Note: the PDK is modified. The flow below ran on IHP SG13G2 with a modified .lib file, in which the cells' delays, pin capacitances and power were randomly rescaled. The results are therefore not those of the original IHP SG13G2. The other PDK files (.lef, .gds, wire RC) are unchanged.

## src/rtl/adc_capture_ctrl.sv

```systemverilog
// ADC capture controller: decimated conversion requests, sample FIFO and a Wishbone
// register file with level interrupt.
module adc_capture_ctrl #(
    parameter int unsigned DW      = 12,
    parameter int unsigned DEPTH   = 8,
    parameter int unsigned TIMEOUT = 63
) (
    input  logic          wb_clk_o,
    input  logic          rst_pad_i,
    input  logic          adc_clk,
    input  logic [1:0]    wb_adr_i,
    input  logic [31:0]   wb_dat_i,
    input  logic          wb_we_i,
    input  logic          wb_stb_i,
    input  logic          wb_cyc_i,
    output logic [31:0]   wb_dat_o,
    output logic          wb_ack_o,
    output logic          conv_start_o,
    input  logic          conv_done_i,
    input  logic [DW-1:0] conv_data_i,
    output logic          irq_o
);

    localparam int unsigned AW = $clog2(DEPTH);
    localparam int unsigned TW = $clog2(TIMEOUT + 1);

    typedef enum logic [1:0] {StIdle, StStart, StWait, StStore} state_e;

    state_e          state_q, state_d;
    logic [TW-1:0]   tmr_q, tmr_d;
    logic [DW-1:0]   sample_q, sample_d;
    logic            adc_q;
    logic [3:0]      decim_cnt_q;
    logic            en_q;
    logic [3:0]      decim_q;
    logic [4:0]      thresh_q;
    logic            ovf_q, tmo_q;
    logic [4:0]      count_q;
    logic [AW-1:0]   rd_ptr_q, wr_ptr_q;
    logic [DW-1:0]   mem_q [DEPTH];
    logic            ack_q;
    logic [31:0]     dat_q;
    logic            irq_q;

    logic            wb_req, wr_en, rd_en, adc_edge, trigger;
    logic            full, empty, push, pop, drop, tmo_set, busy;
    logic [31:0]     rd_data;
    logic            unused_dat;

    assign wb_req   = wb_cyc_i & wb_stb_i & ~ack_q;
    assign wr_en    = wb_req & wb_we_i;
    assign rd_en    = wb_req & ~wb_we_i;
    assign adc_edge = adc_clk & ~adc_q;
    assign busy     = (state_q != StIdle);
    assign trigger  = adc_edge & en_q & ~busy & (decim_cnt_q == decim_q);
    assign full     = (count_q == 5'(DEPTH));
    assign empty    = (count_q == 5'd0);
    assign pop      = rd_en & (wb_adr_i == 2'd2) & ~empty;

    assign unused_dat = ^wb_dat_i[31:8];

    always_comb begin
        state_d  = state_q;
        tmr_d    = tmr_q;
        sample_d = sample_q;
        push     = 1'b0;
        drop     = 1'b0;
        tmo_set  = 1'b0;
        case (state_q)
            StIdle: begin
                if (trigger) state_d = StStart;
            end
            StStart: begin
                tmr_d   = '0;
                state_d = StWait;
            end
            StWait: begin
                if (conv_done_i) begin
                    sample_d = conv_data_i;
                    state_d  = StStore;
                end else if (tmr_q == TW'(TIMEOUT - 1)) begin
                    tmo_set = 1'b1;
                    state_d = StIdle;
                end else begin
                    tmr_d = tmr_q + TW'(1);
                end
            end
            StStore: begin
                if (full) drop = 1'b1;
                else      push = 1'b1;
                state_d = StIdle;
            end
            default: state_d = StIdle;
        endcase
    end

    always_comb begin
        rd_data = '0;
        case (wb_adr_i)
            2'd0: rd_data = {24'd0, decim_q, 3'd0, en_q};
            2'd1: rd_data = {19'd0, count_q, 5'd0, tmo_q, ovf_q, busy};
            2'd2: rd_data = empty ? 32'd0 : {{(32 - DW){1'b0}}, mem_q[rd_ptr_q]};
            2'd3: rd_data = {27'd0, thresh_q};
            default: rd_data = '0;
        endcase
    end

    always_ff @(posedge wb_clk_o or posedge rst_pad_i) begin
        if (rst_pad_i) begin
            state_q <= StIdle;
            tmr_q   <= '0;
            sample_q <= '0;
        end else begin
            state_q <= state_d;
            tmr_q   <= tmr_d;
            sample_q <= sample_d;
        end
    end

    always_ff @(posedge wb_clk_o or posedge rst_pad_i) begin
        if (rst_pad_i) begin
            adc_q       <= 1'b0;
            decim_cnt_q <= '0;
            en_q        <= 1'b0;
            decim_q     <= '0;
            thresh_q    <= '0;
            ovf_q       <= 1'b0;
            tmo_q       <= 1'b0;
            count_q     <= '0;
            rd_ptr_q    <= '0;
            wr_ptr_q    <= '0;
            ack_q       <= 1'b0;
            dat_q       <= '0;
            irq_q       <= 1'b0;
        end else begin
            adc_q <= adc_clk;
            ack_q <= wb_req;
            if (wb_req) dat_q <= rd_data;

            if (wr_en && wb_adr_i == 2'd0) begin
                en_q    <= wb_dat_i[0];
                decim_q <= wb_dat_i[7:4];
            end
            if (wr_en && wb_adr_i == 2'd3) thresh_q <= wb_dat_i[4:0];

            // Edges seen while a conversion is in flight do not advance the count.
            if (!en_q) begin
                decim_cnt_q <= '0;
            end else if (adc_edge && !busy) begin
                decim_cnt_q <= (decim_cnt_q == decim_q) ? 4'd0 : decim_cnt_q + 4'd1;
            end

            if (drop) ovf_q <= 1'b1;
            else if (wr_en && wb_adr_i == 2'd1 && wb_dat_i[1]) ovf_q <= 1'b0;
            if (tmo_set) tmo_q <= 1'b1;
            else if (wr_en && wb_adr_i == 2'd1 && wb_dat_i[2]) tmo_q <= 1'b0;

            if (push) wr_ptr_q <= wr_ptr_q + AW'(1);
            if (pop)  rd_ptr_q <= rd_ptr_q + AW'(1);
            if (push && !pop)      count_q <= count_q + 5'd1;
            else if (pop && !push) count_q <= count_q - 5'd1;

            irq_q <= ((thresh_q != 5'd0) && (count_q >= thresh_q)) || ovf_q || tmo_q;
        end
    end

    always_ff @(posedge wb_clk_o) begin
        if (push) mem_q[wr_ptr_q] <= sample_q;
    end

    assign wb_ack_o     = ack_q;
    assign wb_dat_o     = dat_q;
    assign conv_start_o = (state_q == StStart);
    assign irq_o        = irq_q;

endmodule

```

## config.mk

```make
export PLATFORM = ihp-sg13g2
export DESIGN_NAME = adc_capture_ctrl
export DESIGN_NICKNAME = d
export VERILOG_FILES = /design/src/rtl/adc_capture_ctrl.sv
export SDC_FILE = /design/constraint.sdc
export NUM_CORES = 1
export LEC_CHECK = 0
export BUFFER_PORTS_ARGS = -buffer_cell sg13g2_buf_2
export CORE_MARGIN = 24
export CORE_UTILIZATION = 45
export CTS_BUF_LIST = sg13g2_buf_8
export DETAILED_ROUTE_END_ITERATION = 10
export LIB_FILES = /design/modified/sg13g2_stdcell_typ_1p20V_25C.lib
export PLACE_DENSITY = 0.66
export SLEW_MARGIN = 20
export SYNTH_ARGS = -nofsm -noshare
export SYNTH_HDL_FRONTEND = slang
export SYNTH_SLANG_ARGS = --single-unit
```

## constraint.sdc

```tcl
create_clock -name wb_clk_o -period 2.2 [get_ports wb_clk_o]
set_input_delay 0.11 -clock wb_clk_o [delete_from_list [all_inputs] [get_ports wb_clk_o]]
set_output_delay 0.11 -clock wb_clk_o [all_outputs]
set_load 0.02 [all_outputs]
```

## ihp-sg13g2_excerpts/config.mk

```make
# Some lines of ihp-sg13g2/config.mk
# The design's config.mk overrides what is set with ?=.
export DONT_USE_CELLS += \
sg13g2_lgcp_1 \
sg13g2_sighold \
sg13g2_slgcp_1 \
sg13g2_dfrbp_2
export MIN_ROUTING_LAYER    ?= Metal2
export MAX_ROUTING_LAYER    ?= Metal5
```

## ihp-sg13g2_excerpts/tech.lef

```lef
# Some lines of ihp-sg13g2/lef/sg13g2_tech.lef
LAYER Metal2
  TYPE ROUTING ;
  DIRECTION VERTICAL ;
  PITCH 0.48 ;
  WIDTH 0.20 ;
END Metal2
LAYER Metal3
  TYPE ROUTING ;
  DIRECTION HORIZONTAL ;
  PITCH 0.42 ;
  WIDTH 0.20 ;
END Metal3
LAYER Metal4
  TYPE ROUTING ;
  DIRECTION VERTICAL ;
  PITCH 0.48 ;
  WIDTH 0.20 ;
END Metal4
LAYER Metal5
  TYPE ROUTING ;
  DIRECTION HORIZONTAL ;
  PITCH 0.42 ;
  WIDTH 0.20 ;
END Metal5
# Some lines of ihp-sg13g2/lef/sg13g2_stdcell.lef
SITE CoreSite
  CLASS CORE ;
  SIZE 0.48 BY 3.78 ;
END CoreSite
```

## ihp-sg13g2_excerpts/setRC.tcl

```tcl
# Some lines of ihp-sg13g2/setRC.tcl
# kohm/um and pF/um, for estimates until the routed wires are extracted.
set_layer_rc -layer Metal2 -resistance 2.53519E-03 -capacitance 1.69121E-04
set_layer_rc -layer Metal3 -resistance 1.54329E-03 -capacitance 1.82832E-04
set_layer_rc -layer Metal4 -resistance 6.31424E-04 -capacitance 1.66454E-04
set_layer_rc -layer Metal5 -resistance 6.84051E-04 -capacitance 8.57431E-05
set_wire_rc -signal -resistance 2.07259E-03 -capacitance 1.73072E-04
set_wire_rc -clock -resistance 2.48603E-03 -capacitance 1.44812E-04
```

## ihp-sg13g2_excerpts/modified/cells.lib

```liberty
/* modified .lib (not the original values) */
/* Excerpt of the modified library that the flow read. It holds, for a selection of cell families,
   the type with the most total area after synthesis (run 1). It also covers part of the worst setup
   path after layout (run 1). Delay tables are given for some arcs of that path, cut to the rows and
   columns near its slews and loads. Where several tables fit an arc's edges, the slowest sets its
   delay; tables that set no delay on this path are left out. The other tables are samples, cut to
   their first index points. Everything else is left out. */
/* /design/modified/sg13g2_stdcell_typ_1p20V_25C.lib (modified) */
library (sg13g2_stdcell_typ_1p20V_25C) {
  delay_model : table_lookup;
  capacitive_load_unit (1,pf);
  leakage_power_unit : "1pW";
  time_unit : "1ns";
  voltage_unit : "1V";
  nom_voltage : 1.2;
  power_lut_template (POWER_7x7ds1) {
    variable_1 : input_transition_time;
    variable_2 : total_output_net_capacitance;
  }
  lu_table_template (TIMING_DELAY_7x7ds1) {
    variable_1 : input_net_transition;
    variable_2 : total_output_net_capacitance;
  }
  power_lut_template (passive_POWER_7x1ds1) {
    variable_1 : input_transition_time;
  }
  cell (sg13g2_a21oi_1) {
    area : 9.072;
    cell_leakage_power : 61.8176;
    pin (Y) {
      direction : "output";
      function : "!((A1*A2)+B1)";
      max_capacitance : 0.3;
      internal_power () {
        related_pin : "B1";
        rise_power (POWER_7x7ds1) {
          index_1 ("0.0186, 0.0966, 0.174");
          index_2 ("0.001, 0.0234, 0.039");
          values ( \
            "0.0034615, 0.00415215, 0.00408844", \
            "0.00336975, 0.00376802, 0.00384215", \
            "0.00360745, 0.00364986, 0.0037417" \
          );
        }
      }
    }
    pin (A1) {
      direction : "input";
      capacitance : 0.0039181;
    }
    pin (A2) {
      direction : "input";
      capacitance : 0.00396434;
    }
    pin (B1) {
      direction : "input";
      capacitance : 0.00374178;
    }
  }
  cell (sg13g2_a21oi_2) {
    area : 14.5152;
    pin (Y) {
      direction : "output";
      function : "!((A1*A2)+B1)";
      max_capacitance : 0.6;
      timing () {
        related_pin : "B1";
        timing_sense : negative_unate;
        timing_type : combinational;
        when : "(A1 * !A2)";
        cell_rise (TIMING_DELAY_7x7ds1) {
          index_1 ("0.0186, 0.0966, 0.174");
          index_2 ("0.001, 0.0468");
          values ( \
            "0.0265315, 0.116951", \
            "0.0435958, 0.140206", \
            "0.0535715, 0.162581" \
          );
        }
      }
    }
    pin (A1) {
      direction : "input";
      capacitance : 0.00755695;
    }
    pin (A2) {
      direction : "input";
      capacitance : 0.00790436;
    }
    pin (B1) {
      direction : "input";
      capacitance : 0.00733214;
    }
  }
  cell (sg13g2_and3_1) {
    area : 12.7008;
    cell_leakage_power : 82.1307;
    pin (X) {
      direction : "output";
      function : "(A*B*C)";
      max_capacitance : 0.3;
      timing () {
        related_pin : "A";
        timing_sense : positive_unate;
        timing_type : combinational;
        cell_rise (TIMING_DELAY_7x7ds1) {
          index_1 ("0.0186, 0.0966, 0.174");
          index_2 ("0.001, 0.0234");
          values ( \
            "0.0737183, 0.135717", \
            "0.099794, 0.162211", \
            "0.118776, 0.182452" \
          );
        }
      }
    }
    pin (A) {
      direction : "input";
      capacitance : 0.00362608;
    }
    pin (B) {
      direction : "input";
      capacitance : 0.00359561;
    }
    pin (C) {
      direction : "input";
      capacitance : 0.00360715;
    }
  }
  cell (sg13g2_buf_1) {
    area : 7.2576;
    cell_leakage_power : 65.087;
    pin (X) {
      direction : "output";
      function : "A";
      max_capacitance : 0.3;
    }
    pin (A) {
      direction : "input";
      capacitance : 0.00307821;
    }
  }
  cell (sg13g2_buf_2) {
    area : 9.072;
    pin (X) {
      direction : "output";
      function : "A";
      max_capacitance : 0.6;
      timing () {
        related_pin : "A";
        timing_sense : positive_unate;
        timing_type : combinational;
        cell_rise (TIMING_DELAY_7x7ds1) {
          index_1 ("0.3294, 0.6408");
          index_2 ("0.0468, 0.078");
          values ( \
            "0.234311, 0.278244", \
            "0.293504, 0.336975" \
          );
        }
      }
    }
    pin (A) {
      direction : "input";
      capacitance : 0.00356219;
    }
  }
  cell (sg13g2_dfrbpq_1) {
    area : 48.9888;
    cell_leakage_power : 270.573;
    pin (Q) {
      direction : "output";
      function : "IQ";
      max_capacitance : 0.3;
      timing () {
        related_pin : "CLK";
        timing_sense : non_unate;
        timing_type : rising_edge;
        cell_rise (TIMING_DELAY_7x7ds1) {
          index_1 ("0.0186, 0.0966, 0.174");
          index_2 ("0.0234, 0.039, 0.0648, 0.108");
          values ( \
            "0.192754, 0.230439, 0.292966, 0.396967", \
            "0.225941, 0.263727, 0.325942, 0.430012", \
            "0.248168, 0.285944, 0.34815, 0.452188" \
          );
        }
      }
    }
    pin (CLK) {
      direction : "input";
      capacitance : 0.0034344;
      internal_power () {
        rise_power (passive_POWER_7x1ds1) {
          index_1 ("0.0186, 0.0966, 0.174");
          values ( \
            "0.0128143, 0.0123662, 0.0123968" \
          );
        }
      }
    }
    pin (D) {
      direction : "input";
      capacitance : 0.00176033;
    }
    pin (RESET_B) {
      direction : "input";
      capacitance : 0.00630746;
    }
    ff (IQ,IQN) {
      clear : "RESET_B'";
      clocked_on : "CLK";
      next_state : "D";
    }
  }
  cell (sg13g2_inv_1) {
    area : 5.4432;
    cell_leakage_power : 38.432;
    pin (Y) {
      direction : "output";
      function : "!(A)";
      max_capacitance : 0.3;
      timing () {
        related_pin : "A";
        timing_sense : negative_unate;
        timing_type : combinational;
        cell_rise (TIMING_DELAY_7x7ds1) {
          index_1 ("0.0186, 0.0966, 0.174");
          index_2 ("0.001, 0.0234");
          values ( \
            "0.0152179, 0.0628237", \
            "0.0294767, 0.0942605", \
            "0.0365999, 0.119162" \
          );
        }
      }
    }
    pin (A) {
      direction : "input";
      capacitance : 0.00326889;
    }
  }
  cell (sg13g2_mux2_1) {
    area : 18.144;
    cell_leakage_power : 236.485;
    pin (X) {
      direction : "output";
      function : "(!S*A0)+(S*A1)";
      max_capacitance : 0.3;
      timing () {
        related_pin : "S";
        timing_sense : negative_unate;
        timing_type : combinational;
        when : "(A0 * !A1)";
        cell_fall (TIMING_DELAY_7x7ds1) {
          index_1 ("0.0966, 0.174, 0.3294");
          index_2 ("0.001, 0.0234, 0.039");
          values ( \
            "0.144473, 0.199917, 0.230367", \
            "0.162343, 0.217689, 0.248263", \
            "0.187977, 0.243401, 0.273891" \
          );
        }
      }
      internal_power () {
        related_pin : "S";
        rise_power (POWER_7x7ds1) {
          index_1 ("0.0186, 0.0966, 0.174");
          index_2 ("0.001, 0.0234");
          values ( \
            "0.0087137, 0.00907908", \
            "0.00862601, 0.00897286", \
            "0.00859606, 0.00887494" \
          );
        }
      }
    }
    pin (A0) {
      direction : "input";
      capacitance : 0.00380935;
    }
    pin (A1) {
      direction : "input";
      capacitance : 0.00395192;
    }
    pin (S) {
      direction : "input";
      capacitance : 0.00691892;
    }
  }
  cell (sg13g2_nand2_1) {
    area : 7.2576;
    cell_leakage_power : 40.6228;
    pin (Y) {
      direction : "output";
      function : "!(A*B)";
      max_capacitance : 0.3;
    }
    pin (A) {
      direction : "input";
      capacitance : 0.00274163;
    }
    pin (B) {
      direction : "input";
      capacitance : 0.00282921;
    }
  }
  cell (sg13g2_nand2_2) {
    area : 10.8864;
    pin (Y) {
      direction : "output";
      function : "!(A*B)";
      max_capacitance : 0.6;
      timing () {
        related_pin : "B";
        timing_sense : negative_unate;
        timing_type : combinational;
        cell_fall (TIMING_DELAY_7x7ds1) {
          index_1 ("0.0966, 0.174, 0.3294");
          index_2 ("0.001, 0.0468");
          values ( \
            "0.0619439, 0.183765", \
            "0.0763844, 0.217839", \
            "0.0944327, 0.273781" \
          );
        }
      }
    }
    pin (A) {
      direction : "input";
      capacitance : 0.00531204;
    }
    pin (B) {
      direction : "input";
      capacitance : 0.00542747;
    }
  }
  cell (sg13g2_nor2b_1) {
    area : 9.072;
    cell_leakage_power : 130.258;
    pin (Y) {
      direction : "output";
      function : "!(A+!B_N)";
      max_capacitance : 0.3;
    }
    pin (A) {
      direction : "input";
      capacitance : 0.00356665;
    }
    pin (B_N) {
      direction : "input";
      capacitance : 0.00276443;
    }
  }
  cell (sg13g2_nor3_2) {
    area : 16.3296;
    pin (Y) {
      direction : "output";
      function : "!(A+B+C)";
      max_capacitance : 0.6;
      timing () {
        related_pin : "C";
        timing_sense : negative_unate;
        timing_type : combinational;
        cell_rise (TIMING_DELAY_7x7ds1) {
          index_1 ("0.0966, 0.174");
          index_2 ("0.0468, 0.078, 0.1296, 0.216");
          values ( \
            "0.209301, 0.311384, 0.479811, 0.761578", \
            "0.231952, 0.333992, 0.502332, 0.783601" \
          );
        }
      }
    }
    pin (A) {
      direction : "input";
      capacitance : 0.00702682;
    }
    pin (B) {
      direction : "input";
      capacitance : 0.0070172;
    }
    pin (C) {
      direction : "input";
      capacitance : 0.00679766;
    }
  }
  cell (sg13g2_o21ai_1) {
    area : 9.072;
    cell_leakage_power : 88.648;
    pin (Y) {
      direction : "output";
      function : "!((A1+A2)*B1)";
      max_capacitance : 0.3;
      timing () {
        related_pin : "A1";
        timing_sense : negative_unate;
        timing_type : combinational;
        cell_rise (TIMING_DELAY_7x7ds1) {
          index_1 ("0.0186, 0.0966");
          index_2 ("0.001, 0.0234, 0.039");
          values ( \
            "0.0601573, 0.201264, 0.297886", \
            "0.0858135, 0.230429, 0.327305" \
          );
        }
      }
    }
    pin (A1) {
      direction : "input";
      capacitance : 0.00313554;
    }
    pin (A2) {
      direction : "input";
      capacitance : 0.00310676;
    }
    pin (B1) {
      direction : "input";
      capacitance : 0.00298496;
    }
  }
  cell (sg13g2_or2_1) {
    area : 9.072;
    cell_leakage_power : 60.8944;
    pin (X) {
      direction : "output";
      function : "(A+B)";
      max_capacitance : 0.3;
      timing () {
        related_pin : "A";
        timing_sense : positive_unate;
        timing_type : combinational;
        cell_rise (TIMING_DELAY_7x7ds1) {
          index_1 ("0.0186, 0.0966, 0.174");
          index_2 ("0.001, 0.0234");
          values ( \
            "0.0377657, 0.0819685", \
            "0.0626654, 0.107219", \
            "0.078723, 0.123859" \
          );
        }
      }
    }
    pin (A) {
      direction : "input";
      capacitance : 0.00293781;
    }
    pin (B) {
      direction : "input";
      capacitance : 0.00273357;
    }
  }
  cell (sg13g2_tiehi) {
    area : 7.2576;
    cell_leakage_power : 40.0656;
    pin (L_HI) {
      direction : "output";
      function : "1";
    }
  }
  cell (sg13g2_xnor2_1) {
    area : 14.5152;
    cell_leakage_power : 107.122;
    pin (Y) {
      direction : "output";
      function : "!(A^B)";
      max_capacitance : 0.3;
      timing () {
        related_pin : "A";
        timing_sense : non_unate;
        timing_type : combinational;
        cell_rise (TIMING_DELAY_7x7ds1) {
          index_1 ("0.0186, 0.0966");
          index_2 ("0.001, 0.0234, 0.039");
          values ( \
            "0.0489565, 0.167773, 0.248712", \
            "0.073744, 0.196725, 0.277991" \
          );
        }
      }
    }
    pin (A) {
      direction : "input";
      capacitance : 0.00663371;
    }
    pin (B) {
      direction : "input";
      capacitance : 0.00600421;
    }
  }
}
```

Results with the modified .lib:
The excerpt's cells in the synthesized netlist (run 1)
Instances and area: dfrbpq_1 (number 159, area of all instances 7789.2 µm²); mux2_1 (number 119, area of all instances 2159.1 µm²); a21oi_1 (number 34, area of all instances 308.4 µm²); buf_1 (number 42, area of all instances 304.8 µm²); o21ai_1 (number 33, area of all instances 299.4 µm²); nor2b_1 (number 18, area of all instances 163.3 µm²); nand2_1 (number 21, area of all instances 152.4 µm²); xnor2_1 (number 9, area of all instances 130.6 µm²); buf_2 (number 10, area of all instances 90.7 µm²); inv_1 (number 14, area of all instances 76.2 µm²); nor3_2 (number 3, area of all instances 49.0 µm²); and3_1 (number 3, area of all instances 38.1 µm²); or2_1 (number 4, area of all instances 36.3 µm²); a21oi_2 (number 1, area of all instances 14.5 µm²); nand2_2 (number 1, area of all instances 10.9 µm²); tiehi (number 1, area of all instances 7.3 µm²); other types (22) (number 119, area of all instances 2095.4 µm²); total (number 591, area of all instances 13725.7 µm²).

Slew, load and delay along the final worst setup path (run 1)
With extracted wires. A load is pins plus wire; the timer also models wire resistance, so a delay can differ from the table's value at that load.

Kind: register to register. Launch clock arrival: 0.3438 ns.

Arcs: dfrbpq_1 (arc CLK -> Q, edge in and out rise -> rise, input wire delay 0.0000 ns, input slew 0.0270 ns, fanout 7, load capacitance 0.0449 pF, cell delay 0.2473 ns, arrival at the output 0.5911 ns); nand2_2 (arc B -> Y, edge in and out rise -> fall, input wire delay 0.0011 ns, input slew 0.1625 ns, fanout 3, load capacitance 0.0195 pF, cell delay 0.1301 ns, arrival at the output 0.7223 ns); a21oi_2 (arc B1 -> Y, edge in and out fall -> rise, input wire delay 0.0002 ns, input slew 0.0973 ns, fanout 6, load capacitance 0.0322 pF, cell delay 0.1093 ns, arrival at the output 0.8318 ns); nand2_1 (arc B -> Y, edge in and out rise -> fall, input wire delay 0.0005 ns, input slew 0.1056 ns, fanout 3, load capacitance 0.0224 pF, cell delay 0.1768 ns, arrival at the output 1.0092 ns); nor3_2 (arc C -> Y, edge in and out fall -> rise, input wire delay 0.0001 ns, input slew 0.1542 ns, fanout 8, load capacitance 0.0949 pF, cell delay 0.3815 ns, arrival at the output 1.3908 ns); buf_2 (arc A -> X, edge in and out rise -> rise, input wire delay 0.0011 ns, input slew 0.4511 ns, fanout 5, load capacitance 0.0535 pF, cell delay 0.2663 ns, arrival at the output 1.6582 ns); mux2_1 (arc S -> X, edge in and out rise -> fall, input wire delay 0.0010 ns, input slew 0.1223 ns, fanout 1, load capacitance 0.0054 pF, cell delay 0.1613 ns, arrival at the output 1.8205 ns).

Arrival time: 1.8205 ns. Data required time: 2.4402 ns. Setup slack: 0.6197 ns.

Results with the modified .lib:
==> summary.md, run 1 <==
| Metric | Value |
|---|---|
| Outcome | `complete, but fails checks` |
| Violated checks | `fanout limit` |
| Setup repair after global routing missed its margin | `false` |
| Share of the yosys chip area belonging to registers | `0.5675` |
| Worst EP required | `2.44 ns` |
| Core footprint | `0.02964 sq mm` |
| Number of register bits inferred by synthesis | `159` |
| Actual transition at the worst max-transition pin | `0.4512 ns` |
| Buffers and inverters on the worst path | `1` |
| Warning count from the yosys run | `1` |
| Initial Util | `0.4631` |
| Overall track demand over capacity in global routing | `0.06442` |
| Via count | `4877` |
| Worst-path cell with the longest stage delay | `sg13g2_nor3_2` |
| Routed wl Metal4 | `387 um` |
| Post-detailed-routing wire length | `23390 um` |
| Number of diodes | `0` |
| Count of cells resized by post-cts repair | `0` |
| Post-placement cell area | `0.01465 sq mm` |
| Total length of routed Metal3 wires | `10680 um` |
| Cell Area, Synth | `0.01373 sq mm` |
| Launching element type of the critical path | `register` |
| Vias per inst | `6.043` |
| TNS Setup | `0 ns` |
| Tcrit/Tclk final | `0.7183` |
| Fin crit period | `1.580 ns` |
| Clock tree buffer depth | `3` |
| Synth-to-layout area growth | `17.94%` |
| Crit-path leading delay family | `simple AND/OR/NAND/NOR gates` |
| Max-fanout violation count | `1` |
| # H-tree levels | `5` |
| Final Hold Fails | `0` |
| Fin Clk Skew | `0.008414 ns` |
| F_max | `632.8 MHz` |
| Area of all placed cells without fillers | `0.01619 sq mm` |
| Hold Worst Slack | `0.03066 ns` |
| Wire length of the first global-routing pass | `36420 um` |
| Floorplan die width | `222.7 um` |
| Worst hold path type | `primary input to asynchronous set/reset pin` |
| Antenna violations before repair | `0` |
| Clock buffers created by TritonCTS | `49` |
| Tap Count | `0` |
| Estimated wirelength of the detail-placed design | `17300 um` |
| Commonest cells after routing, fill and taps aside | `159 x sg13g2_dfrbpq_1, 119 x sg13g2_mux2_1, 96 x sg13g2_tiehi` |
| Number of buffers added on ports | `44` |
| Number of clock sinks | `159` |
| Routability congestion estimate | `0.5137` |
| Longest individual stage delay on the worst path | `0.38 ns` |
| FP Rows | `45` |
| Count of unresolved DRC violations after routing | `0` |
| Die height | `222.7 um` |
| Worst Path Arrival | `1.82 ns` |
| Number of unique standard cell types used by synthesis | `38` |
| Clock Latency Late Sink | `0.35 ns` |
| Average wire length per cell after detail routing | `28.98 um` |
| Maximum fanout along the worst path | `8` |
| Highest metal layer used by the detailed router | `Metal4` |
| Max-cap check violation count | `0` |
| Clock root buffer master | `sg13g2_buf_8` |
| Final slew viol count | `0` |
| Synthesized area per cell | `23.22 sq um` |
| Peak supply drop | `5.649 mV` |
| Leakage power total | `0.6438 uW` |
| Path type of the worst setup path | `register to register` |
| TritonCTS clock tree | `done` |
| Fraction of final layout cells with drive strength greater than 1 | `0.1375` |
| Routed Metal2 length | `12320 um` |
| Number of nets still failing antenna checks after routing | `0` |
| Sequence of cells on the critical path | `nand2_2 -> a21oi_2 -> nand2_1 -> nor3_2 -> buf_2 -> mux2_1` |
| Relative slew slack | `0.8201` |
| Areal power density over the cells | `794.8 mW/mm^2` |
| Final setup violation count | `0` |
| Vias in the first global route | `5301` |
| IO Count | `88` |
| Remaining Overflow, GRT | `0` |
| Pin count of the biggest net entering global routing | `17` |
| Number of instances in the synthesized netlist | `591` |
| Number of iterations in the first detailed-routing pass | `4` |
| Clock input transition at the sequential cells of the worst setup and hold paths | `0.03 ns` |
| Full die area | `0.04957 sq mm` |
| Crit. End Element | `register` |
| Most common cell after layout, fill and taps aside | `sg13g2_dfrbpq_1` |
| Dominant synthesized flop cell | `sg13g2_dfrbpq_1` |
| Number of nets in the final layout | `861` |
| Initial detailed-routing violation count | `188` |
## Yosys cell counts (3+ instances only)
library cell / instances / area (sq um)
sg13g2_xnor2_1: 9 / 130.6
sg13g2_a21o_1: 10 / 127.0
sg13g2_a21oi_1: 34 / 308.4
sg13g2_nor2b_1: 18 / 163.3
sg13g2_nand3b_1: 3 / 38.10
sg13g2_buf_1: 42 / 304.8
sg13g2_and3_1: 3 / 38.10
sg13g2_o21ai_1: 33 / 299.4
sg13g2_nand4_1: 7 / 76.20
sg13g2_nor4_1: 4 / 43.55
sg13g2_and2_1: 3 / 27.22
sg13g2_xor2_1: 9 / 130.6
sg13g2_mux4_1: 24 / 914.5
sg13g2_buf_8: 7 / 165.1
sg13g2_inv_1: 14 / 76.20
sg13g2_nor3_1: 4 / 36.29
sg13g2_mux2_1: 119 / 2159
sg13g2_buf_4: 5 / 72.58
sg13g2_nor3_2: 3 / 48.99
sg13g2_or2_1: 4 / 36.29
sg13g2_dfrbpq_1: 159 / 7789
sg13g2_nand2b_1: 6 / 54.43
sg13g2_buf_2: 10 / 90.72
sg13g2_a22oi_1: 5 / 54.24
sg13g2_nand3_1: 8 / 72.58
sg13g2_nand2_1: 21 / 152.4
sg13g2_nor2_1: 14 / 101.6
## cell type report
type | instances | area (sq um)
tie cells | 115 | 834.6
clock buffers | 49 | 1156
flip-flops and latches | 159 | 7789
repair buffers | 118 | 1159
multi-input cells | 351 | 5167
clock inverters | 1 | 5.443
fillers | 1550 | 13450
inverters | 14 | 76.20
## sequential cells by signal, summed over array words and instances (netlist names), 2 cells and up
| name | count |
|---|---|
| count_q | 5 |
| decim_cnt_q | 4 |
| decim_q | 4 |
| mem_q | 96 |
| rd_ptr_q | 3 |
| sample_q | 12 |
| state_q | 2 |
| thresh_q | 5 |
| tmr_q | 6 |
| wb_dat_o | 13 |
| wr_ptr_q | 3 |
## metal layers
| layer | up-vias | track usage |
|---|---|---|
| Metal1 | 2556 | - |
| Metal2 | 2258 | 0.1598 |
| Metal3 | 63 | 0.1038 |
| Metal4 | 0 | 0.00008970 |
| Metal5 | - | 0 |
## through the flow
stage	utilization	total power, uW	cells	worst slack [ns]
3_5_place_dp	0.4943	9267	734	0.6309
5_1_grt	0.5462	13320	807	0.5012
2_1_floorplan	-	8715	704	0.9231
4_1_cts	0.5462	12930	807	0.6441
3_3_place_gp	0.4943	9176	734	0.7117
6_report	0.5462	12870	807	0.6197
## worst paths after layout
check / startpoint / endpoint / slack [ns] / depth (start not counted)
max reg2reg: state_q[0] / mem_q[2][4] / 0.62 / 6
min reg2reg: tmr_q[5] / tmr_q[5] / 0.23 / 1
max in group asynchronous: rst_pad_i / rd_ptr_q[2] / 1.50 / 5
max: state_q[0] / mem_q[2][4] / 0.62 / 6
min: rst_pad_i / sample_q[1] / 0.03 / 2
min in group wb_clk_o: wb_we_i / rd_ptr_q[0] / 0.08 / 3
## kinds of logic after synthesis
family,after synthesis,share of synthesized area
other,2,0.001058
AND/OR/NAND/NOR,104,0.07099
flip-flops,159,0.5675
buffers and inverters,79,0.05499
XOR/XNOR,18,0.01904
multiplexers,145,0.2268
AO/OA/AOI/OAI,84,0.05960
## worst register-to-register path, stage by stage, from the launching register on
cell and delay, ns:
sg13g2_dfrbpq_1 0.25, sg13g2_nand2_2 0.13, sg13g2_a21oi_2 0.11, sg13g2_nand2_1 0.18, sg13g2_nor3_2 0.38, sg13g2_buf_2 0.27
sg13g2_mux2_1 0.16
## timing repair
item / in CTS / in global routing
setup buffers: 0 / 0
hold buffers: 23 / 0
hold endpoints to repair: 27 / 0
## power by group
part | switching [uW] | internal (uW)
Sequential | 565 | 6180
Clock | 1030 | 2590
Combinational | 1050 | 1450
Total | 2640 | 10200
(Power assumes the default switching activity.)
==> run 2, diff against run 1 <==
--- a/config.mk
+++ b/config.mk
@@ -5,13 +5,14 @@
 export SDC_FILE = /design/constraint.sdc
 export NUM_CORES = 1
 export LEC_CHECK = 0
+export ABC_AREA = 1
 export BUFFER_PORTS_ARGS = -buffer_cell sg13g2_buf_2
 export CORE_MARGIN = 24
 export CORE_UTILIZATION = 45
 export CTS_BUF_LIST = sg13g2_buf_8
 export DETAILED_ROUTE_END_ITERATION = 10
 export LIB_FILES = /design/modified/sg13g2_stdcell_typ_1p20V_25C.lib
-export PLACE_DENSITY = 0.66
+export PLACE_DENSITY = 0.65
 export SLEW_MARGIN = 20
 export SYNTH_ARGS = -nofsm -noshare
 export SYNTH_HDL_FRONTEND = slang
==> constraint.sdc (replaced) <==
create_clock -name wb_clk_o -period 1.47 [get_ports wb_clk_o]
set_input_delay 0.0735 -clock wb_clk_o [delete_from_list [all_inputs] [get_ports wb_clk_o]]
set_output_delay 0.0735 -clock wb_clk_o [all_outputs]
set_load 0.02 [all_outputs]
Results with the modified .lib:
==> summary.md, run 2 <==
| Metric | Value |
|---|---|
| Relative slew slack | `0.8546 (+0.03449)` |
| Biggest area consumer among synthesized cells | `sg13g2_dfrbpq_1` |
| Number of clock sinks | `159 (unchanged)` |
| Flip-flop count of the largest register after layout | `96 (unchanged)` |
| Biggest register | `mem_q` |
| Path type of the worst setup path | `register to register` |
| Crit-path leading delay family | `simple AND/OR/NAND/NOR gates` |
| Clock buffers created by TritonCTS | `49 (unchanged)` |
| TritonCTS clock tree | `done` |
| Dpl cells | `1051 (+43%)` |
| Final setup violation count | `0 (unchanged)` |
| Number of nets in the final layout | `1185 (+38%)` |
| Internal reg-to-reg setup slack | `0.13 ns (-0.49 ns)` |
| Clock input transition at the sequential cells of the worst setup and hold paths | `0.03 ns (about the same)` |
| Post-detailed-routing wire length | `27490 um (+18%)` |
| Commonest cells after routing, fill and taps aside | `188 x sg13g2_nor2_1, 159 x sg13g2_dfrbpq_1, 114 x sg13g2_a21oi_1` |
| Routability congestion estimate | `0.4878 (-5.0%)` |
| Max-cap check violation count | `0 (unchanged)` |
| Max-fanout violation count | `1 (unchanged)` |
| Most frequent cells after synthesis | `188 x sg13g2_nor2_1, 159 x sg13g2_dfrbpq_1, 114 x sg13g2_a21oi_1` |
| Synthesized area per cell | `16.09 sq um (-31%)` |
| Worst hold path type | `primary input to asynchronous set/reset pin` |
| Number of nets still failing antenna checks after routing | `0 (unchanged)` |
| Number of iterations in the first detailed-routing pass | `4 (unchanged)` |
| TNS Setup | `0 ns (unchanged)` |
| Tcrit/Tclk final | `0.9140 (+0.1957)` |
| Worst EP required | `1.71 ns (-0.73 ns)` |
| Warning count from the yosys run | `1 (unchanged)` |
| Sequence of cells on the critical path | `nand2_2 -> a21oi_2 -> buf_1 -> nand2_2 -> nor2_2 -> nand2_1 -> buf_1 -> nor2_1 -> a21o_1` |
| Initial Util | `0.4578 (-0.005354)` |
| Share of the yosys chip area belonging to registers | `0.5540 (-0.01346)` |
| Launching element type of the critical path | `register` |
| Final slew viol count | `0 (unchanged)` |
| Clock root buffer master | `sg13g2_buf_8` |
| Pin count of the biggest net entering global routing | `17 (unchanged)` |
| Clock tree buffer depth | `3 (unchanged)` |
| Tap Count | `0 (unchanged)` |
| F_max | `744.3 MHz (+18%)` |
| Core footprint | `0.03071 sq mm (+3.6%)` |
| Fraction of final layout cells with drive strength greater than 1 | `0.1317 (-0.005805)` |
| Area share of the largest cell type after synthesis | `0.5540 (-0.01346)` |
| Floorplan die width | `224.8 um (+0.95%)` |
| Longest individual stage delay on the worst path | `0.23 ns (-0.15 ns)` |
| Full die area | `0.05052 sq mm (+1.9%)` |
| Estimated wirelength of the detail-placed design | `20800 um (+20%)` |
| Overall track demand over capacity in global routing | `0.07357 (+0.009152)` |
| Outcome | `complete, but fails checks` |
| IO Count | `88 (unchanged)` |
| Dominant synthesized flop cell | `sg13g2_dfrbpq_1` |
| Worst-path cell with the longest stage delay | `sg13g2_buf_1` |
| Vias per inst | `5.498 (-9.0%)` |
| Initial detailed-routing violation count | `229 (+22%)` |
| Maximum fanout along the worst path | `8 (unchanged)` |
| Actual transition at the worst max-transition pin | `0.3647 ns (-0.08648 ns)` |
| Peak supply drop | `21.47 mV (+280%)` |
| Cell Area, Synth | `0.01406 sq mm (+2.4%)` |
| Average wire length per cell after detail routing | `24.31 um (-16%)` |
| FP Rows | `46 (+2.2%)` |
| Leakage power total | `0.6374 uW (-0.99%)` |
| Fin crit period | `1.344 ns (-0.2367 ns)` |
| Most common cell after layout, fill and taps aside | `sg13g2_nor2_1` |
| Number of buffers added on ports | `44 (unchanged)` |
| Synth top area cells | `sg13g2_dfrbpq_1 55%, sg13g2_nor2_1 9.7%, sg13g2_a21oi_1 7.4%, sg13g2_inv_1 4.1%, sg13g2_a21o_1 3.0%` |
| Number of diodes | `0 (unchanged)` |
| Number of register bits inferred by synthesis | `159 (unchanged)` |
| # H-tree levels | `5 (unchanged)` |
| Crit. End Element | `register` |
| Post-Layout Cell Count | `1131 (+40%)` |
| Post-placement cell area | `0.01532 sq mm (+4.6%)` |
| Fin Clk Skew | `0.01585 ns (+0.007440 ns)` |
| Number of instances in the synthesized netlist | `874 (+48%)` |
| Remaining Overflow, GRT | `0 (unchanged)` |
| Worst Path Arrival | `1.59 ns (-0.23 ns)` |
| DP Worst Slack | `0.09316 ns (-0.5377 ns)` |
| Count of unresolved DRC violations after routing | `0 (unchanged)` |
| Final Hold Fails | `0 (unchanged)` |
| Hold Worst Slack | `0.1045 ns (+0.07382 ns)` |
| Worst Slack Setup Final | `0.1264 ns (-0.4933 ns)` |
| Antenna violations before repair | `0 (unchanged)` |
| Areal power density over the cells | `1189 mW/mm^2 (+50%)` |
| Vias in the first global route | `6475 (+22%)` |
| Buffers and inverters on the worst path | `2 (+1)` |
| Violated checks | `fanout limit` |
| Synth-to-layout area growth | `20.65%` |
| Number of unique standard cell types used by synthesis | `35 (-7.9%)` |
| Die height | `224.8 um (+0.95%)` |
| Area of all placed cells without fillers | `0.01696 sq mm (+4.8%)` |
| Most frequently used cell type in the post-synthesis netlist | `sg13g2_nor2_1` |
| Via count | `6218 (+27%)` |
| Clock Latency Late Sink | `0.35 ns (about the same)` |
| Wire length of the first global-routing pass | `43140 um (+18%)` |
[run 2: report_power, final]
group	total, uW	internal [uW]	switching (uW)
Sequential	10300	9580	684
Clock	5460	3880	1570
Combinational	4450	1970	2470
[run 2: per-stage QoR]
| stage | total power [uW] | utilization |
|---|---|---|
| finish | 20170 | 0.5523 |
| floorplan | 13570 | - |
| global route | 21030 | 0.5523 |
| CTS | 20210 | 0.5499 |
| global placement | 14560 | 0.4986 |
| detailed placement | 14680 | 0.4988 |
[run 2: cells by family after synthesis]
group	Yosys count	share of synthesized area
other cells	2	0.001032
buf+inv	171	0.08801
flops	159	0.5540
compound gates	213	0.1605
mux	4	0.005162
simple gates	314	0.1799
xor+xnor	11	0.01136
[run 2: cell type report]
type	count	area [sq um]
clock buffer	49	1156
timing repair buffer	155	1542
multi-input combinational	542	5026
clock inverter	1	5.443
fill	1733	13750
sequential	159	7789
inverter	110	609.6
tie	115	834.6
[run 2: final timing paths]
check                        startpoint            to  cells past startpoint
max                          state_q[0]   mem_q[6][1]                      9
min                           rst_pad_i         ovf_q                      3
max reg2reg                  state_q[0]   mem_q[6][1]                      9
min reg2reg                mem_q[1][11]  mem_q[1][11]                      2
max in group asynchronous     rst_pad_i   rd_ptr_q[2]                      4
min in group wb_clk_o          wb_cyc_i         ovf_q                      6
[run 2: what timing repair did]
| action | in CTS | in global routing |
|---|---|---|
| setup buffers | 0 | 5 |
| setup endpoints to repair | 0 | 32 |
| hold buffers | 25 | 0 |
| gates resized for setup | 0 | 5 |
| hold endpoints to repair | 29 | 0 |
[run 2: tightest hold or removal path, cell delays in order]
cell and delay [ns]:
sg13g2_buf_2 0.06, sg13g2_inv_1 0.06, sg13g2_buf_2 0.15
[run 2: layer usage]
| layer | vias up | track usage | wire length [um] |
|---|---|---|---|
| Metal5 | - | 0 | 17 |
| Metal1 | 3367 | - | - |
| Metal3 | 81 | 0.1176 | 11800 |
| Metal2 | 2767 | 0.1828 | 15030 |
| Metal4 | 3 | 0.0007740 | 642 |
==> run 3, diff against run 2 <==
--- a/config.mk
+++ b/config.mk
@@ -9,7 +9,6 @@
 export BUFFER_PORTS_ARGS = -buffer_cell sg13g2_buf_2
 export CORE_MARGIN = 24
 export CORE_UTILIZATION = 45
-export CTS_BUF_LIST = sg13g2_buf_8
 export DETAILED_ROUTE_END_ITERATION = 10
 export LIB_FILES = /design/modified/sg13g2_stdcell_typ_1p20V_25C.lib
 export PLACE_DENSITY = 0.65
Results with the modified .lib:
==> summary.md, run 3 (synthesized netlist as in run 2, its figures left out) <==
| Metric | Value |
|---|---|
| Outcome | `complete, but fails checks` |
| Violated checks | `fanout limit` |
| Clock buffers created by TritonCTS | `49 (unchanged)` |
| Clock root buffer master | `sg13g2_buf_8` |
| Post-placement cell area | `0.01532 sq mm (unchanged)` |
| Areal power density over the cells | `1247 mW/mm^2 (+4.8%)` |
| Number of diodes | `0 (unchanged)` |
| FP Rows | `46 (unchanged)` |
| Path type of the worst setup path | `primary input to register` |
| Commonest cells after routing, fill and taps aside | `188 x sg13g2_nor2_1, 159 x sg13g2_dfrbpq_1, 114 x sg13g2_a21oi_1` |
| Core footprint | `0.03071 sq mm (unchanged)` |
| Initial detailed-routing violation count | `203 (-11%)` |
| Number of clock sinks | `159 (unchanged)` |
| Final slew viol count | `0 (unchanged)` |
| Peak supply drop | `14.60 mV (-32%)` |
| Number of nets in the final layout | `1191 (+0.51%)` |
| Final core utilization | `0.5669 (+0.01459)` |
| Wire length of the first global-routing pass | `43570 um (+1.0%)` |
| Fraction of final layout cells with drive strength greater than 1 | `0.1310 (-0.0006952)` |
| Fin Clk Skew | `0.01881 ns (+0.002955 ns)` |
| Crit. End Element | `register` |
| Launching element type of the critical path | `primary input` |
| Initial Util | `0.4578 (unchanged)` |
| Clock Latency Late Sink | `0.44 ns (+0.09 ns)` |
| Worst hold path type | `primary input to register` |
| Sequence of cells on the critical path | `dlygate4sd3_1 -> buf_2 -> nor2_1 -> dlygate4sd3_1 -> inv_1 -> nor2_2 -> dlygate4sd3_1 -> nor2_1 -> a21oi_1` |
| Tcrit/Tclk final | `0.9454 (+0.03136)` |
| # H-tree levels | `5 (unchanged)` |
| IO Count | `88 (unchanged)` |
| Vias per inst | `5.528 (+0.54%)` |
| Synth-to-layout area growth | `23.84%` |
| Final Hold Fails | `0 (unchanged)` |
| Max-cap check violation count | `0 (unchanged)` |
| Number of iterations in the first detailed-routing pass | `5 (+1)` |
| Post-detailed-routing wire length | `27860 um (+1.3%)` |
| Actual transition at the worst max-transition pin | `0.3519 ns (-0.01279 ns)` |
| Number of buffers added on ports | `44 (unchanged)` |
| Buffers and inverters on the worst path | `5 (+3)` |
| Overall track demand over capacity in global routing | `0.07427 (+0.0007009)` |
| Storage cell area | `0.007789 sq mm (unchanged)` |
| Worst EP required | `1.80 ns (+0.09 ns)` |
| DP Worst Slack | `0.09316 ns (unchanged)` |
| Number of fill cells | `1683 (-2.9%)` |
| Most used cell along the critical path | `sg13g2_dlygate4sd3_1` |
| Antenna violations before repair | `0 (unchanged)` |
| Maximum fanout along the worst path | `5 (-3)` |
| Floorplan die width | `224.8 um (unchanged)` |
| Full die area | `0.05052 sq mm (unchanged)` |
| Clock tree buffer depth | `3 (unchanged)` |
| Remaining Overflow, GRT | `0 (unchanged)` |
| Vias in the first global route | `6485 (+0.15%)` |
| Biggest register | `mem_q` |
| Routability congestion estimate | `0.4878 (unchanged)` |
| Multi-input combinational cell area | `0.005026 sq mm (unchanged)` |
| Flip-flop count of the largest register after layout | `96 (unchanged)` |
| Fin crit period | `1.390 ns (+0.04610 ns)` |
| Total Power Consumption | `21700 uW (+7.6%)` |
| Area of all placed cells without fillers | `0.01741 sq mm (+2.6%)` |
| Relative slew slack | `0.8597 (+0.005100)` |
| Worst Slack Setup Final | `0.08030 ns (-0.04610 ns)` |
| Average wire length per cell after detail routing | `24.50 um (+0.79%)` |
| Tap Count | `0 (unchanged)` |
| Worst-path cell with the longest stage delay | `sg13g2_dlygate4sd3_1` |
| Pin count of the biggest net entering global routing | `17 (unchanged)` |
| Dpl cells | `1051 (unchanged)` |
| Via count | `6285 (+1.1%)` |
| Max-fanout violation count | `1 (unchanged)` |
| Longest individual stage delay on the worst path | `0.46 ns (+0.23 ns)` |
| F_max | `719.6 MHz (-3.3%)` |
| Post-Layout Cell Count | `1137 (+0.53%)` |
| Estimated wirelength of the detail-placed design | `20800 um (unchanged)` |
| Most common cell after layout, fill and taps aside | `sg13g2_nor2_1` |
| Number of nets still failing antenna checks after routing | `0 (unchanged)` |
| Final setup violation count | `0 (unchanged)` |
| Crit-path leading delay family | `buffers and inverters` |
| Die height | `224.8 um (unchanged)` |
| Count of unresolved DRC violations after routing | `0 (unchanged)` |
| Worst Path Arrival | `1.72 ns (+0.13 ns)` |
| Leakage power total | `0.6282 uW (-1.4%)` |
| TritonCTS clock tree | `done` |
| Clock input transition at the sequential cells of the worst setup and hold paths | `0.03 ns (about the same)` |
[run 3: changes by cell type in the layout (fill, tap and decap cells not counted), sizes merged]
cell         before  now
dlygate4sd3      25   31
buf             179  180
inv             111  110
[run 3: tightest hold or removal path: stages]
cell            delay (ns)
sg13g2_buf_2          0.06
sg13g2_nand3_1        0.11
sg13g2_nor2_1         0.07
sg13g2_nand3_1        0.05
sg13g2_a21oi_1        0.05
sg13g2_inv_1          0.02
[run 3: timing repair]
item                       CTS  global route
hold endpoints to repair    46             0
gates resized for setup      0             4
hold buffers                31             0
setup endpoints to repair    0            24
setup buffers                0             5
[run 3: stage by stage]
stage,setup TNS (ns),hold WS (ns)
2_1_floorplan,0,0.1015
3_3_place_gp,0,0.1721
3_5_place_dp,0,0.1717
4_1_cts,0,0.006923
5_1_grt,-0.1190,-0.01241
6_report,0,0.03001
[run 3: report_power, final]
group	total (uW)	switching, uW	internal [uW]
clock network	6960	1770	5180
logic	4480	2480	2000
registers	10300	687	9580
total	21700	4930	16800
[run 3: layer usage]
metal / up-vias / wire length [um] / share of wire / GRT usage
Metal2: 2801 / 15390 / 0.55 / 0.1859
Metal1: 3383 / - / - / -
Metal4: 0 / 575 / 0.021 / 0
Metal3: 101 / 11890 / 0.43 / 0.1183
Metal5: - / 0 / 0 / 0
[run 3: cell type report]
cell class,instances,area share
Multi-Input combinational cell,542,0.2887
Sequential cell,159,0.4474
Tie cell,115,0.04794
Timing Repair Buffer,161,0.09410
Clock buffer,50,0.08691
Inverter,110,0.03501
[run 3: worst paths after layout]
path / slack, ns / start / endpoint / cells past startpoint
min reg2reg: 0.24 / mem_q[1][11] / mem_q[1][11] / 2
min in group asynchronous: 0.40 / rst_pad_i / ovf_q / 4
max: 0.08 / wb_adr_i[1] / decim_q[0] / 9
max in group asynchronous: 0.64 / rst_pad_i / sample_q[6] / 5
max reg2reg: 0.12 / state_q[0] / mem_q[6][10] / 9
min: 0.03 / wb_cyc_i / ovf_q / 6
